`config.mk`:
```
export PLATFORM = asap7
export DESIGN_NAME = instruction_fetch
export DESIGN_NICKNAME = d
export VERILOG_FILES = /design/src/rtl/instruction_fetch.sv
export SDC_FILE = /design/constraint.sdc
export NUM_CORES = 1
export LEC_CHECK = 0
export BUFFER_PORTS_ARGS = -buffer_cell BUFx4_ASAP7_75t_R
export CAP_MARGIN = 25
export CORE_MARGIN = 1
export CORE_UTILIZATION = 28
export CORNER = BC
export DETAILED_ROUTE_END_ITERATION = 10
export HOLD_SLACK_MARGIN = 15.0
export PLACE_DENSITY = 0.48
export REMOVE_ABC_BUFFERS = 1
export SLEW_MARGIN = 0
export SYNTH_ARGS = -nofsm -noshare
export SYNTH_HDL_FRONTEND = slang
export SYNTH_SLANG_ARGS = --single-unit
```
`constraint.sdc`:
```
# times in ps, capacitances in fF
create_clock -name clk -period 240 [get_ports clk]
set_clock_uncertainty 5 [all_clocks]
set_input_delay 36 -clock clk [delete_from_list [all_inputs] [get_ports clk]]
set_output_delay 36 -clock clk [all_outputs]
set_load 10 [all_outputs]
```
`src/rtl/instruction_fetch.sv`:
```
// Fetch stage: holds the architectural PC and issues one instruction-memory read
// per fetch phase over a req/ack handshake, presenting the word and its address to decode.
module instruction_fetch #(
  parameter int unsigned      XLEN         = 32,
  parameter logic [XLEN-1:0]  RESET_VECTOR = '0,
  parameter logic [31:0]      NOP_INST     = 32'h0000_0013
) (
  input  logic            clk,
  input  logic            rst_n,
  input  logic            phase_fetch,
  input  logic            phase_writeback,
  input  logic            jump_state,
  input  logic [XLEN-1:0] next_pc,
  output logic            imem_req,
  output logic [XLEN-1:0] imem_addr,
  input  logic            imem_ack,
  input  logic [31:0]     imem_rdata,
  output logic [31:0]     inst,
  output logic [XLEN-1:0] curr_pc_fd,
  output logic            stall_fetch
);

  typedef enum logic {IDLE, WAIT} state_t;

  state_t          r_state;
  logic [XLEN-1:0] r_pc;
  logic [XLEN-1:0] r_pend;
  logic            r_pend_valid;
  logic            r_imem_req;
  logic [XLEN-1:0] r_imem_addr;
  logic [31:0]     r_inst;
  logic [XLEN-1:0] r_curr_pc_fd;

  logic [XLEN-1:0] w_jump_target;
  logic [XLEN-1:0] w_target;

  // Jump targets are forced word-aligned; misaligned low bits are silently dropped.
  assign w_jump_target = next_pc & ~XLEN'(3);
  assign w_target      = jump_state ? w_jump_target : r_pc + XLEN'(4);

  always_ff @(posedge clk or negedge rst_n) begin
    if (!rst_n) begin
      r_state      <= IDLE;
      r_pc         <= RESET_VECTOR;
      r_pend       <= RESET_VECTOR;
      r_pend_valid <= 1'b0;
      r_imem_req   <= 1'b0;
      r_imem_addr  <= RESET_VECTOR;
      r_inst       <= NOP_INST;
      r_curr_pc_fd <= RESET_VECTOR;
    end else begin
      case (r_state)
        IDLE: begin
          if (phase_fetch) begin
            r_imem_req  <= 1'b1;
            r_imem_addr <= r_pc;
            r_state     <= WAIT;
          end
          if (phase_writeback) begin
            r_pc <= w_target;
          end
        end
        WAIT: begin
          if (imem_ack) begin
            r_inst       <= imem_rdata;
            r_curr_pc_fd <= r_imem_addr;
            r_imem_req   <= 1'b0;
            r_state      <= IDLE;
            r_pend_valid <= 1'b0;
            // A writeback on the ack edge itself wins over any older pending target.
            if (phase_writeback) begin
              r_pc <= w_target;
            end else if (r_pend_valid) begin
              r_pc <= r_pend;
            end
          end else if (phase_writeback) begin
            r_pend       <= w_target;
            r_pend_valid <= 1'b1;
          end
        end
        default: r_state <= IDLE;
      endcase
    end
  end

  assign imem_req    = r_imem_req;
  assign imem_addr   = r_imem_addr;
  assign inst        = r_inst;
  assign curr_pc_fd  = r_curr_pc_fd;
  assign stall_fetch = (r_state == WAIT);

endmodule

```
* After elaboration in Yosys (flattened, before gate mapping) *
Cells that the tools add are included.

storage, ports and cells
  bits of input ports = 70
  logic and storage cells = 36
  output and inout port bits = 98
  flip-flop bits (word level) = 163

operators by class
  mux-type cells = 14
  reduce and logical (&&, ||, !) cells = 7
  eq/ne operators = 4
  add/sub/neg operators = 1
  bitwise logic cells = 2

operators by type and width
  kind                                                             count
  32-bit 2-to-1 mux                                                5
  32-bit one-hot mux with 2 select lines                           1
  32-bit by 3-bit adder with 32-bit output, second input constant  1
  2-bit AND reduction                                              4
  1-bit 2-to-1 mux                                                 6
  2-bit != test, second input constant                             3
  3-bit AND reduction                                              2
  1-bit one-hot mux with 2 select lines                            2
  3-bit by 2-bit != test with 1-bit output, second input constant  1
  1-bit inverter                                                   2
  2-bit nonzero test                                               1

* Depth between registers and ports, before layout *
Gate-level depths: netlist of run 1.

  word-level depth = 5
  mapped depth = 9

* Worst setup path before layout of run 1 *
Ideal clock, no wire load.

  path type = register -> register
  start = reg r_pc[6]
  end = reg r_pc[14]
  setup time = 14.7 ps
  data arrival time = 215.2 ps
  period minus slack after synthesis = 234.9 ps
  setup slack = 5.1 ps
  path buffers = 2
  cell stages (with the launch flop) = 8
  data required time = 220.3 ps
  path through = DFFASRHQNx1 > OR5x1 > BUFx3 > OR5x1 > BUFx6f > XOR2x2 > AO21x1 > OA21x2

between the ends
  longest elaborated chain between the ends = 5
  elaborated cells on any way between the ends = 6
  those cells by class = add/sub: 1; mux: 5

RTL lines
  what                                          RTL line  text
  from (decl)                                   26        logic [XLEN-1:0] r_pc;
  from (signal assigned)                        60        r_pc <= w_target;
  from (signal assigned)                        72        r_pc <= w_target;
  from (signal assigned)                        74        r_pc <= r_pend;
  32-bit by 3-bit adder with 32-bit output (*)  39        assign w_target = jump_state ? w_jump_target : r_pc + XLEN'(4);
  32-bit 2-to-1 mux (*)                         39
  32-bit 2-to-1 mux                             71        if (phase_writeback) begin
  32-bit 2-to-1 mux                             64        if (imem_ack) begin
  32-bit one-hot mux with 2 select lines (*)    52        case (r_state)

Every way passes the cells marked *; elsewhere a longest branch is shown, timed or not. The select of a mux whose other input is x is not followed.
A chain may end at the register's enable or synchronous reset.

* Worst setup path after layout of run 1 *
  start = reg r_state, in the netlist stall_fetch
  end = out stall_fetch

RTL lines
  what                    RTL line  text
  from (decl)             25        state_t r_state;
  from (signal assigned)  43        r_state <= IDLE;
  from (signal assigned)  57        r_state <= WAIT;
  from (signal assigned)  68        r_state <= IDLE;
  to (decl)               20        output logic stall_fetch

No word-level cell between the ends.

==> impl_metrics.env, run 1 <==
export IMPL_rows=77
export IMPL_tightest_slew_ps=118
export IMPL_min_period_over_period=1.01
export IMPL_reg2reg_from="r_pc[5]$_DFFE_PN0P_"
export IMPL_synth_top_area_cell="DFFASRHQNx1"
export IMPL_clock_root_buffer="BUFx4"
export IMPL_p_leak_nw=87.0
export IMPL_wl_m3_um=1570
export IMPL_grt_use_total=0.0761
export IMPL_start_kind="flip-flop"
export IMPL_ys_seq_area_frac=0.495
export IMPL_crit_type="reg2out"
export IMPL_path_max_fanout=29
export IMPL_netlist_area_um2=125
export IMPL_dieHeight_um=23.1
export IMPL_avgSynthCellArea_um2=0.147
export IMPL_wl_m2_um=1420
export IMPL_cp_top_family="buffers and inverters"
export IMPL_fin_util=0.391
export IMPL_synth_area_top_cells="DFFASRHQNx1 49%, AO21x1 6.0%, OA21x2 5.7%"
export IMPL_htreeDepth=4
export IMPL_hp_start="next_pc[23]"
export IMPL_synthTopCellsByCount="163 x DFFASRHQNx1, 117 x INVx1, 85 x AO21x1"
export IMPL_dieWidth_um=23.1
export IMPL_worstSkewPairLatency_ps=63
export IMPL_grt_pass1_wl_um=5130
export IMPL_synthToLayoutAreaGrowth_pct=36.9
export IMPL_min_period_ps=243
export IMPL_die_area_um2=535
export IMPL_core_area_um2=438
export IMPL_setup_viol=1
export IMPL_drt_iter0_drc=192
export IMPL_vias=9867
export IMPL_p_total_mw=5.03
export IMPL_wirelength_um=3300
export IMPL_cpPeakStageDelay_ps=46
export IMPL_m4_wirelength_um=204
export IMPL_status="complete, but fails checks"
export IMPL_synth_main_ff_cell="DFFASRHQNx1"
export IMPL_async_reset_ff_frac=1.00
export IMPL_layout_drive_gt1_share=0.414
export IMPL_clkSinkCount=163
export IMPL_netlist_area_leader_share=0.495
export IMPL_place_gp_congestion=0.542
export IMPL_maxCapViolCount=0
export IMPL_crit_start="stall_fetch$_DFF_PN0_"
export IMPL_fmax_ghz=4.12
export IMPL_rsz0062_at_grt="false"
export IMPL_grt_overflow=0
export IMPL_fin_area_um2=171
export IMPL_worstPathArrival_ps=202
export IMPL_critPathCaptureType="output pin"
export IMPL_pre_cts_slack_ps=16.2
export IMPL_grt_pass1_vias=9195
export IMPL_timing_setup_tns_ps=-2.61
export IMPL_grt_max_degree=45
export IMPL_crit_slowest_cell="DFFASRHQNx1"
export IMPL_io_buffers=165
export IMPL_yosysMostFrequentCell="DFFASRHQNx1"
export IMPL_critPathBufInv=3
export IMPL_relSlewSlack=0.631
export IMPL_cellPowerDensity_nw_per_um2=29400
export IMPL_yosys_warnings=1
export IMPL_clk_path_buf_depth=2
export IMPL_viasPerCell=6.51
export IMPL_required_ps=199
export IMPL_yosys_register_bits=163
export IMPL_netlist_instances=848
export IMPL_drv_slew=0
export IMPL_violations="setup timing"
export IMPL_irDropWorstVdd_mv=9.72
export IMPL_final_hold_violation_count=0
export IMPL_cts_tree="built"
export IMPL_hp_class="in2reg"
export IMPL_route_detailed_drc=0
export IMPL_crit_chain="INVx2 -> BUFx6f -> BUFx4"
export IMPL_synthDistinctLibCells=33
export IMPL_post_dp_cell_area_um2=155
export IMPL_start_util=0.285
export IMPL_drtAntennaViolNets=0
export IMPL_finalWorstSetupSlack_ps=-2.61
export IMPL_fin_nets=1423
export IMPL_cts_resized=0
export IMPL_ios=168
export IMPL_drt_first_pass_iters=3
export IMPL_diodes=0
export IMPL_tritoncts_num_buffers=17
export IMPL_clkSlewWorstSetupHoldPaths_ps=12
export IMPL_wire_per_inst_um=2.18
export IMPL_dpl_hpwl_um=2330
==> routing by layer <==
metal / vias to the layer above / global-route usage / part of all wire
M4: 100 / 0.0164 / 0.062
M5: 0 / 0.0217 / 0.029
M7: - / 0 / 0
M1: 3736 / - / -
M3: 407 / 0.149 / 0.48
M6: 0 / 0 / 0
M2: 5624 / 0.186 / 0.43
==> final cells by class <==
| type | count | area [um2] |
|---|---|---|
| Fill cell | 2215 | 267 |
| Sequential cell | 163 | 61.8 |
| Clock buffer | 22 | 3.99 |
| Tie cell | 163 | 7.13 |
| Clock inverter | 5 | 0.379 |
| Inverter | 117 | 5.13 |
| Tap cell | 154 | 4.49 |
| Multi-Input combinational cell | 491 | 52.2 |
| Timing Repair Buffer | 400 | 35.9 |
==> placed cells by master (no fill, tap or decap), drive strengths merged, types with 4 or more instances in the layout <==
cell / n
BUF: 422
DFFASRHQN: 163
TIEHI: 163
INV: 122
AO21: 85
AND3: 71
OA21: 70
AOI21: 55
NAND2: 36
OA211: 26
OR3: 20
AND2: 15
OAI21: 14
OAI22: 13
OR4: 12
OR5: 10
NOR2: 9
NOR3: 9
AOI22: 9
AOI221: 7
OR2: 6
OA31: 6
XNOR2: 6
AO221: 4
==> sequential cells by signal, indices dropped and copies added (netlist names) <==
| signal | cells |
|---|---|
| curr_pc_fd | 32 |
| imem_addr | 32 |
| imem_req | 1 |
| inst | 32 |
| r_pc | 32 |
| r_pend | 32 |
| r_pend_valid | 1 |
| stall_fetch | 1 |
==> kinds of logic (layout without fill, tap and decap cells) <==
kind of cell           Yosys count  count (layout)  share of synthesized area
AND/OR/NAND/NOR                188             188                      0.141
XOR/XNOR                         7               7                    0.00898
flip-flops                     163             163                      0.495
buffers and inverters          193             544                     0.0881
AO/OA/AOI/OAI                  296             296                      0.267
other                            1             163                   0.000350
==> per-stage QoR <==
stage / std cells / hold slack [ps]
finish: 1515 / 19.4
global route: 1515 / 15.7
CTS: 1514 / 15.0
detailed placement: 1322 / 32.9
global placement: 1322 / 32.6
floorplan: 934 / 5.21
==> worst reg2reg max path, stage delays in order (launching register included) <==
cell and delay, ps:
DFFASRHQNx1 52, OR5x1 40, OR5x1 36, BUFx6f 19
XOR2x2 30, AO21x1 16, OA21x2 16
==> power by group <==
part | total, mW | leakage, nW | internal (mW) | switching (mW)
Clock | 0.845 | 3.98 | 0.467 | 0.379
Sequential | 1.66 | 19.7 | 1.45 | 0.208
Combinational | 2.53 | 63.3 | 1.02 | 1.50
Total | 5.03 | 87.0 | 2.95 | 2.09
==> worst paths after layout <==
kind | to | slack, ps | cells past startpoint
hold reg to reg | r_pend[21]$_DFFE_PN0P_ | 33 | 1
hold / removal | r_pc[23]$_DFFE_PN0P_ | 19 | 4
max in group asynchronous | inst[0]$_DFFE_PN1P_ | 117 | 5
setup / recovery | stall_fetch | -3 | 3
min in group asynchronous | r_pend[6]$_DFFE_PN0P_ | 26 | 5
setup reg to reg | r_pc[14]$_DFFE_PN0P_ | 12 | 6
==> what timing repair did <==
item / in CTS / in global routing
endpoints found under the setup margin: 1 / 0
setup buffers: 1 / 0
endpoints found under the hold margin: 170 / 1
hold buffers: 164 / 1
No activity file was read; power rests on OpenSTA's default activity.
==> inputs of run 2 (changes only) <==
--- a/config.mk
+++ b/config.mk
@@ -5,11 +5,13 @@
 export SDC_FILE = /design/constraint.sdc
 export NUM_CORES = 1
 export LEC_CHECK = 0
+export ABC_CLOCK_PERIOD_IN_PS = 240
 export BUFFER_PORTS_ARGS = -buffer_cell BUFx4_ASAP7_75t_R
 export CAP_MARGIN = 25
 export CORE_MARGIN = 1
 export CORE_UTILIZATION = 28
 export CORNER = BC
+export CTS_BUF_LIST = BUFx8_ASAP7_75t_R
 export DETAILED_ROUTE_END_ITERATION = 10
 export HOLD_SLACK_MARGIN = 15.0
 export PLACE_DENSITY = 0.48
==> run 2 against run 1 <==
The flow still finishes with violations (setup timing); total power fell by 3.4%; final cell count fell by 6.8%; critical path type unchanged; largest power group unchanged; worst setup slack improved by 1.1 ps; critical endpoint unchanged; worst hold slack got worse by 1.2 ps; global-route usage fell by 0.16 points; sequential share of layout area rose by 1.8 points; first-iteration DRC count fell by 7.8%.
==> impl_metrics.env, run 2 (synthesis gave the netlist of run 1 again) <==
export IMPL_status="complete, but fails checks"
export IMPL_violations="setup timing"
export IMPL_grt_use_total=0.0745
export IMPL_rsz0062_at_grt="false"
export IMPL_setup_viol=1
export IMPL_drt_first_pass_iters=4
export IMPL_vias=9391
export IMPL_start_kind="flip-flop"
export IMPL_synthToLayoutAreaGrowth_pct=30.3
export IMPL_drt_iter0_drc=177
export IMPL_grt_pass1_vias=8703
export IMPL_layout_common_cells="165 x BUFx4, 163 x DFFASRHQNx1, 163 x TIEHIx1"
export IMPL_clkSlewWorstSetupHoldPaths_ps=13
export IMPL_tightest_slew_ps=122
export IMPL_grt_pass1_wl_um=4990
export IMPL_worstSkewPairLatency_ps=49
export IMPL_crit_type="reg2out"
export IMPL_finalWorstSetupSlack_ps=-1.53
export IMPL_relSlewSlack=0.618
export IMPL_m4_wirelength_um=203
export IMPL_fin_util=0.372
export IMPL_dieWidth_um=23.1
export IMPL_irDropWorstVdd_mv=9.05
export IMPL_maxCapViolCount=0
export IMPL_drv_slew=0
export IMPL_final_hold_violation_count=0
export IMPL_critPathCaptureType="output pin"
export IMPL_min_period_ps=242
export IMPL_fin_cells=1412
export IMPL_dieHeight_um=23.1
export IMPL_hp_class="in2reg"
export IMPL_io_buffers=165
export IMPL_required_ps=199
export IMPL_htreeDepth=4
export IMPL_start_util=0.285
export IMPL_diodes=0
export IMPL_tritoncts_num_buffers=17
export IMPL_ios=168
export IMPL_grt_max_degree=45
export IMPL_fmax_ghz=4.14
export IMPL_rows=77
export IMPL_wirelength_um=3240
export IMPL_wire_per_inst_um=2.29
export IMPL_holdWs_ps=18.2
export IMPL_clkSinkCount=163
export IMPL_place_gp_congestion=0.542
export IMPL_die_area_um2=535
export IMPL_layout_drive_gt1_share=0.363
export IMPL_wl_m2_um=1420
export IMPL_dpl_hpwl_um=2330
export IMPL_route_detailed_drc=0
export IMPL_wl_m3_um=1520
export IMPL_clock_root_buffer="BUFx8"
export IMPL_cts_resized=0
export IMPL_cts_tree="built"
export IMPL_worstPathArrival_ps=201
export IMPL_min_period_over_period=1.01
export IMPL_p_leak_nw=81.1
export IMPL_p_total_mw=4.86
export IMPL_path_max_fanout=29
export IMPL_placedCellCount=1322
export IMPL_final_common_cell="BUFx4"
export IMPL_drtAntennaViolNets=0
export IMPL_pre_cts_slack_ps=16.2
export IMPL_fin_nets=1320
export IMPL_core_area_um2=438
export IMPL_grt_overflow=0
export IMPL_cellPowerDensity_nw_per_um2=29800
export IMPL_viasPerCell=6.65
export IMPL_clk_path_buf_depth=2
run 2: cell types whose count changed in the layout (fill, tap and decap cells not counted), sizes merged:
cell,delta
BUF,-107
INV,+4
run 2: layout make-up:
cell class	count	area (um2)
clock inverter	9	0.569
tap	154	4.49
timing repair buffer	297	28.4
fill	2195	275
tie	163	7.13
inverter	117	5.13
clock buffer	18	3.15
sequential	163	61.8
multi-input combinational	491	52.2
run 2: repair_timing:
item,CTS,global route
hold buffers,63,0
hold endpoints to repair,98,0
setup buffers,0,0
run 2: worst paths after layout:
check                                             from                         end  slack [ps]  cells past startpoint
worst min register to register  r_pend[21]$_DFFE_PN0P_      r_pend[21]$_DFFE_PN0P_          33                      1
min in group asynchronous                        rst_n         inst[4]$_DFFE_PN1P_          28                      4
worst max register to register     r_pc[4]$_DFFE_PN0P_        r_pc[14]$_DFFE_PN0P_          13                      6
max in group asynchronous                        rst_n  curr_pc_fd[10]$_DFFE_PN0P_         135                      5
worst max-delay path             stall_fetch$_DFF_PN0_                 stall_fetch          -2                      3
worst min-delay path                       next_pc[25]      r_pend[25]$_DFFE_PN0P_          18                      4
run 2: critical path: stages (launching register included):
cell and delay [ps]:
DFFASRHQNx1 58, INVx2 18, BUFx6f 19, BUFx4 37
run 2: per-stage QoR:
stage | area (um2) | setup TNS, ps
after CTS | 163 | 0
after detailed placement | 155 | 0
after global placement | 155 | 0
final | 163 | -1.53
after global routing | 163 | 0
after floorplan | 126 | -24211
run 2: metal layers:
metal | GRT usage | up-vias | part of all wire
M1 | - | 3530 | -
M2 | 0.184 | 5376 | 0.44
M3 | 0.143 | 389 | 0.47
M4 | 0.0173 | 96 | 0.063
M5 | 0.0213 | 0 | 0.030
M6 | 0 | 0 | 0
M7 | 0 | - | 0
run 2: power by group:
| part | total, mW | internal (mW) | switching (mW) |
|---|---|---|---|
| logic | 2.48 | 0.993 | 1.49 |
| registers | 1.66 | 1.45 | 0.208 |
| clock network | 0.715 | 0.352 | 0.363 |
| total | 4.86 | 2.80 | 2.06 |
==> inputs of run 3 (changes only) <==
--- a/config.mk
+++ b/config.mk
@@ -5,7 +5,7 @@
 export SDC_FILE = /design/constraint.sdc
 export NUM_CORES = 1
 export LEC_CHECK = 0
-export ABC_CLOCK_PERIOD_IN_PS = 240
+export ABC_CLOCK_PERIOD_IN_PS = 265
 export BUFFER_PORTS_ARGS = -buffer_cell BUFx4_ASAP7_75t_R
 export CAP_MARGIN = 25
 export CORE_MARGIN = 1
==> constraint.sdc (replaced) <==
# times in ps, capacitances in fF
create_clock -name clk -period 265 [get_ports clk]
set_clock_uncertainty 5 [all_clocks]
set_input_delay 39.75 -clock clk [delete_from_list [all_inputs] [get_ports clk]]
set_output_delay 39.75 -clock clk [all_outputs]
set_load 10 [all_outputs]
==> run 3 against run 2 <==
The flow now finishes without violations; via count down 0.31%; register-to-register slack better by 8 ps; clock-buffer cell count unchanged; first-iteration DRC count up 8.5%; global-route usage down 0.073 points; core utilization down 0.68 points; final cell count down 2.5%; largest cell class unchanged; highest routed layer unchanged.
==> impl_metrics.env, run 3 (synthesis gave the netlist of run 1 again) <==
export IMPL_rsz0062_at_grt="false"
export IMPL_r2r_cells=6
export IMPL_postCtsSetupBuffers=0
export IMPL_drtAntennaViolNets=0
export IMPL_holdWs_ps=18.7
export IMPL_min_period_over_period=0.936
export IMPL_fin_nets=1282
export IMPL_clkSlewWorstSetupHoldPaths_ps=16
export IMPL_status="finished clean"
export IMPL_final_common_cell="BUFx4"
export IMPL_dieHeight_um=23.1
export IMPL_layout_common_cells="164 x BUFx4, 163 x DFFASRHQNx1, 163 x TIEHIx1"
export IMPL_min_period_ps=248
export IMPL_dpl_hpwl_um=2220
export IMPL_vias=9362
export IMPL_clock_root_buffer="BUFx8"
export IMPL_irDropWorstVdd_mv=7.78
export IMPL_cellPowerDensity_nw_per_um2=27400
export IMPL_grt_max_degree=66
export IMPL_required_ps=220
export IMPL_viasPerCell=6.80
export IMPL_htreeDepth=4
export IMPL_grt_pass1_wl_um=4940
export IMPL_grt_pass1_vias=8587
export IMPL_rows=77
export IMPL_layout_drive_gt1_share=0.346
export IMPL_clk_path_buf_depth=2
export IMPL_relSlewSlack=0.693
export IMPL_maxCapViolCount=0
export IMPL_synthToLayoutAreaGrowth_pct=27.9
export IMPL_crit_type="reg2out"
export IMPL_drt_iter0_drc=192
export IMPL_holdPathStages=3
export IMPL_setup_viol=0
export IMPL_hp_class="in2reg"
export IMPL_p_leak_nw=78.6
export IMPL_grt_use_total=0.0737
export IMPL_io_buffers=165
export IMPL_cts_tree="built"
export IMPL_start_util=0.285
export IMPL_core_area_um2=438
export IMPL_wirelength_um=3210
export IMPL_fmax_ghz=4.03
export IMPL_start_kind="flip-flop"
export IMPL_critPathCaptureType="output pin"
export IMPL_drv_slew=0
export IMPL_wire_per_inst_um=2.33
export IMPL_grt_overflow=0
export IMPL_place_gp_congestion=0.532
export IMPL_worstSkewPairLatency_ps=51
export IMPL_pre_cts_slack_ps=29.1
export IMPL_final_hold_violation_count=0
export IMPL_worstPathArrival_ps=203
export IMPL_tightest_slew_ps=98.3
export IMPL_drt_first_pass_iters=4
export IMPL_dieWidth_um=23.1
export IMPL_clkSinkCount=163
export IMPL_diodes=0
export IMPL_path_max_fanout=40
export IMPL_die_area_um2=535
export IMPL_tritoncts_num_buffers=17
export IMPL_finalWorstSetupSlack_ps=17.0
export IMPL_ios=168
export IMPL_route_detailed_drc=0
run 3: metal layers:
metal / track usage / routed length [um] / up-vias
M5: 0.0224 / 95 / 0
M4: 0.0177 / 191 / 97
M6: 0 / 0 / 0
M7: 0 / 0 / -
M1: - / - / 3457
M3: 0.138 / 1500 / 391
M2: 0.184 / 1420 / 5417
run 3: stage by stage:
step	instance area [um2]	power, mW	utilization	setup TNS [ps]	instances
floorplan	126	3.10	-	-20140	934
global placement	152	3.72	0.348	0	1298
detailed placement	152	3.73	0.348	0	1298
CTS	160	4.42	0.365	0	1377
global route	160	4.53	0.365	0	1377
finish	160	4.39	0.365	0	1377
run 3: what timing repair did:
item | 4_1_cts | 5_1_grt
hold buffers | 49 | 0
endpoints found under the hold margin | 77 | 0
gates resized for setup | 0 | 1
endpoints found under the setup margin | 0 | 1
run 3: worst paths after layout:
check	start	endpoint	slack [ps]
setup / recovery	stall_fetch$_DFF_PN0_	stall_fetch	17
hold / removal	imem_ack	stall_fetch$_DFF_PN0_	19
setup reg to reg	r_pc[8]$_DFFE_PN0P_	r_pend[21]$_DFFE_PN0P_	21
hold reg to reg	r_pend[0]$_DFFE_PN0P_	r_pc[0]$_DFFE_PN0P_	33
max in group asynchronous	rst_n	curr_pc_fd[26]$_DFFE_PN0P_	170
min in group asynchronous	rst_n	inst[1]$_DFFE_PN1P_	28
run 3: final cells by class:
cell class,instances,area (um2)
clock inverter,12,0.831
inverter,117,5.13
fill,2222,278
tie,163,7.13
clock buffer,18,3.15
timing repair buffer,259,25.2
tap,154,4.49
sequential,163,61.8
multi-input combinational,491,52.2
run 3: report_power, final:
| group | switching (mW) | leakage [nW] | internal, mW | total (mW) |
|---|---|---|---|---|
| Combinational | 1.33 | 55.7 | 0.870 | 2.20 |
| Sequential | 0.197 | 19.7 | 1.32 | 1.51 |
| Clock | 0.349 | 3.28 | 0.326 | 0.675 |
run 3: worst max-delay path, cell delays in order, from the launching register on:
cell and delay (ps):
DFFASRHQNx1 47, BUFx3 22, INVx2 11, BUFx6f 19
BUFx4f 29
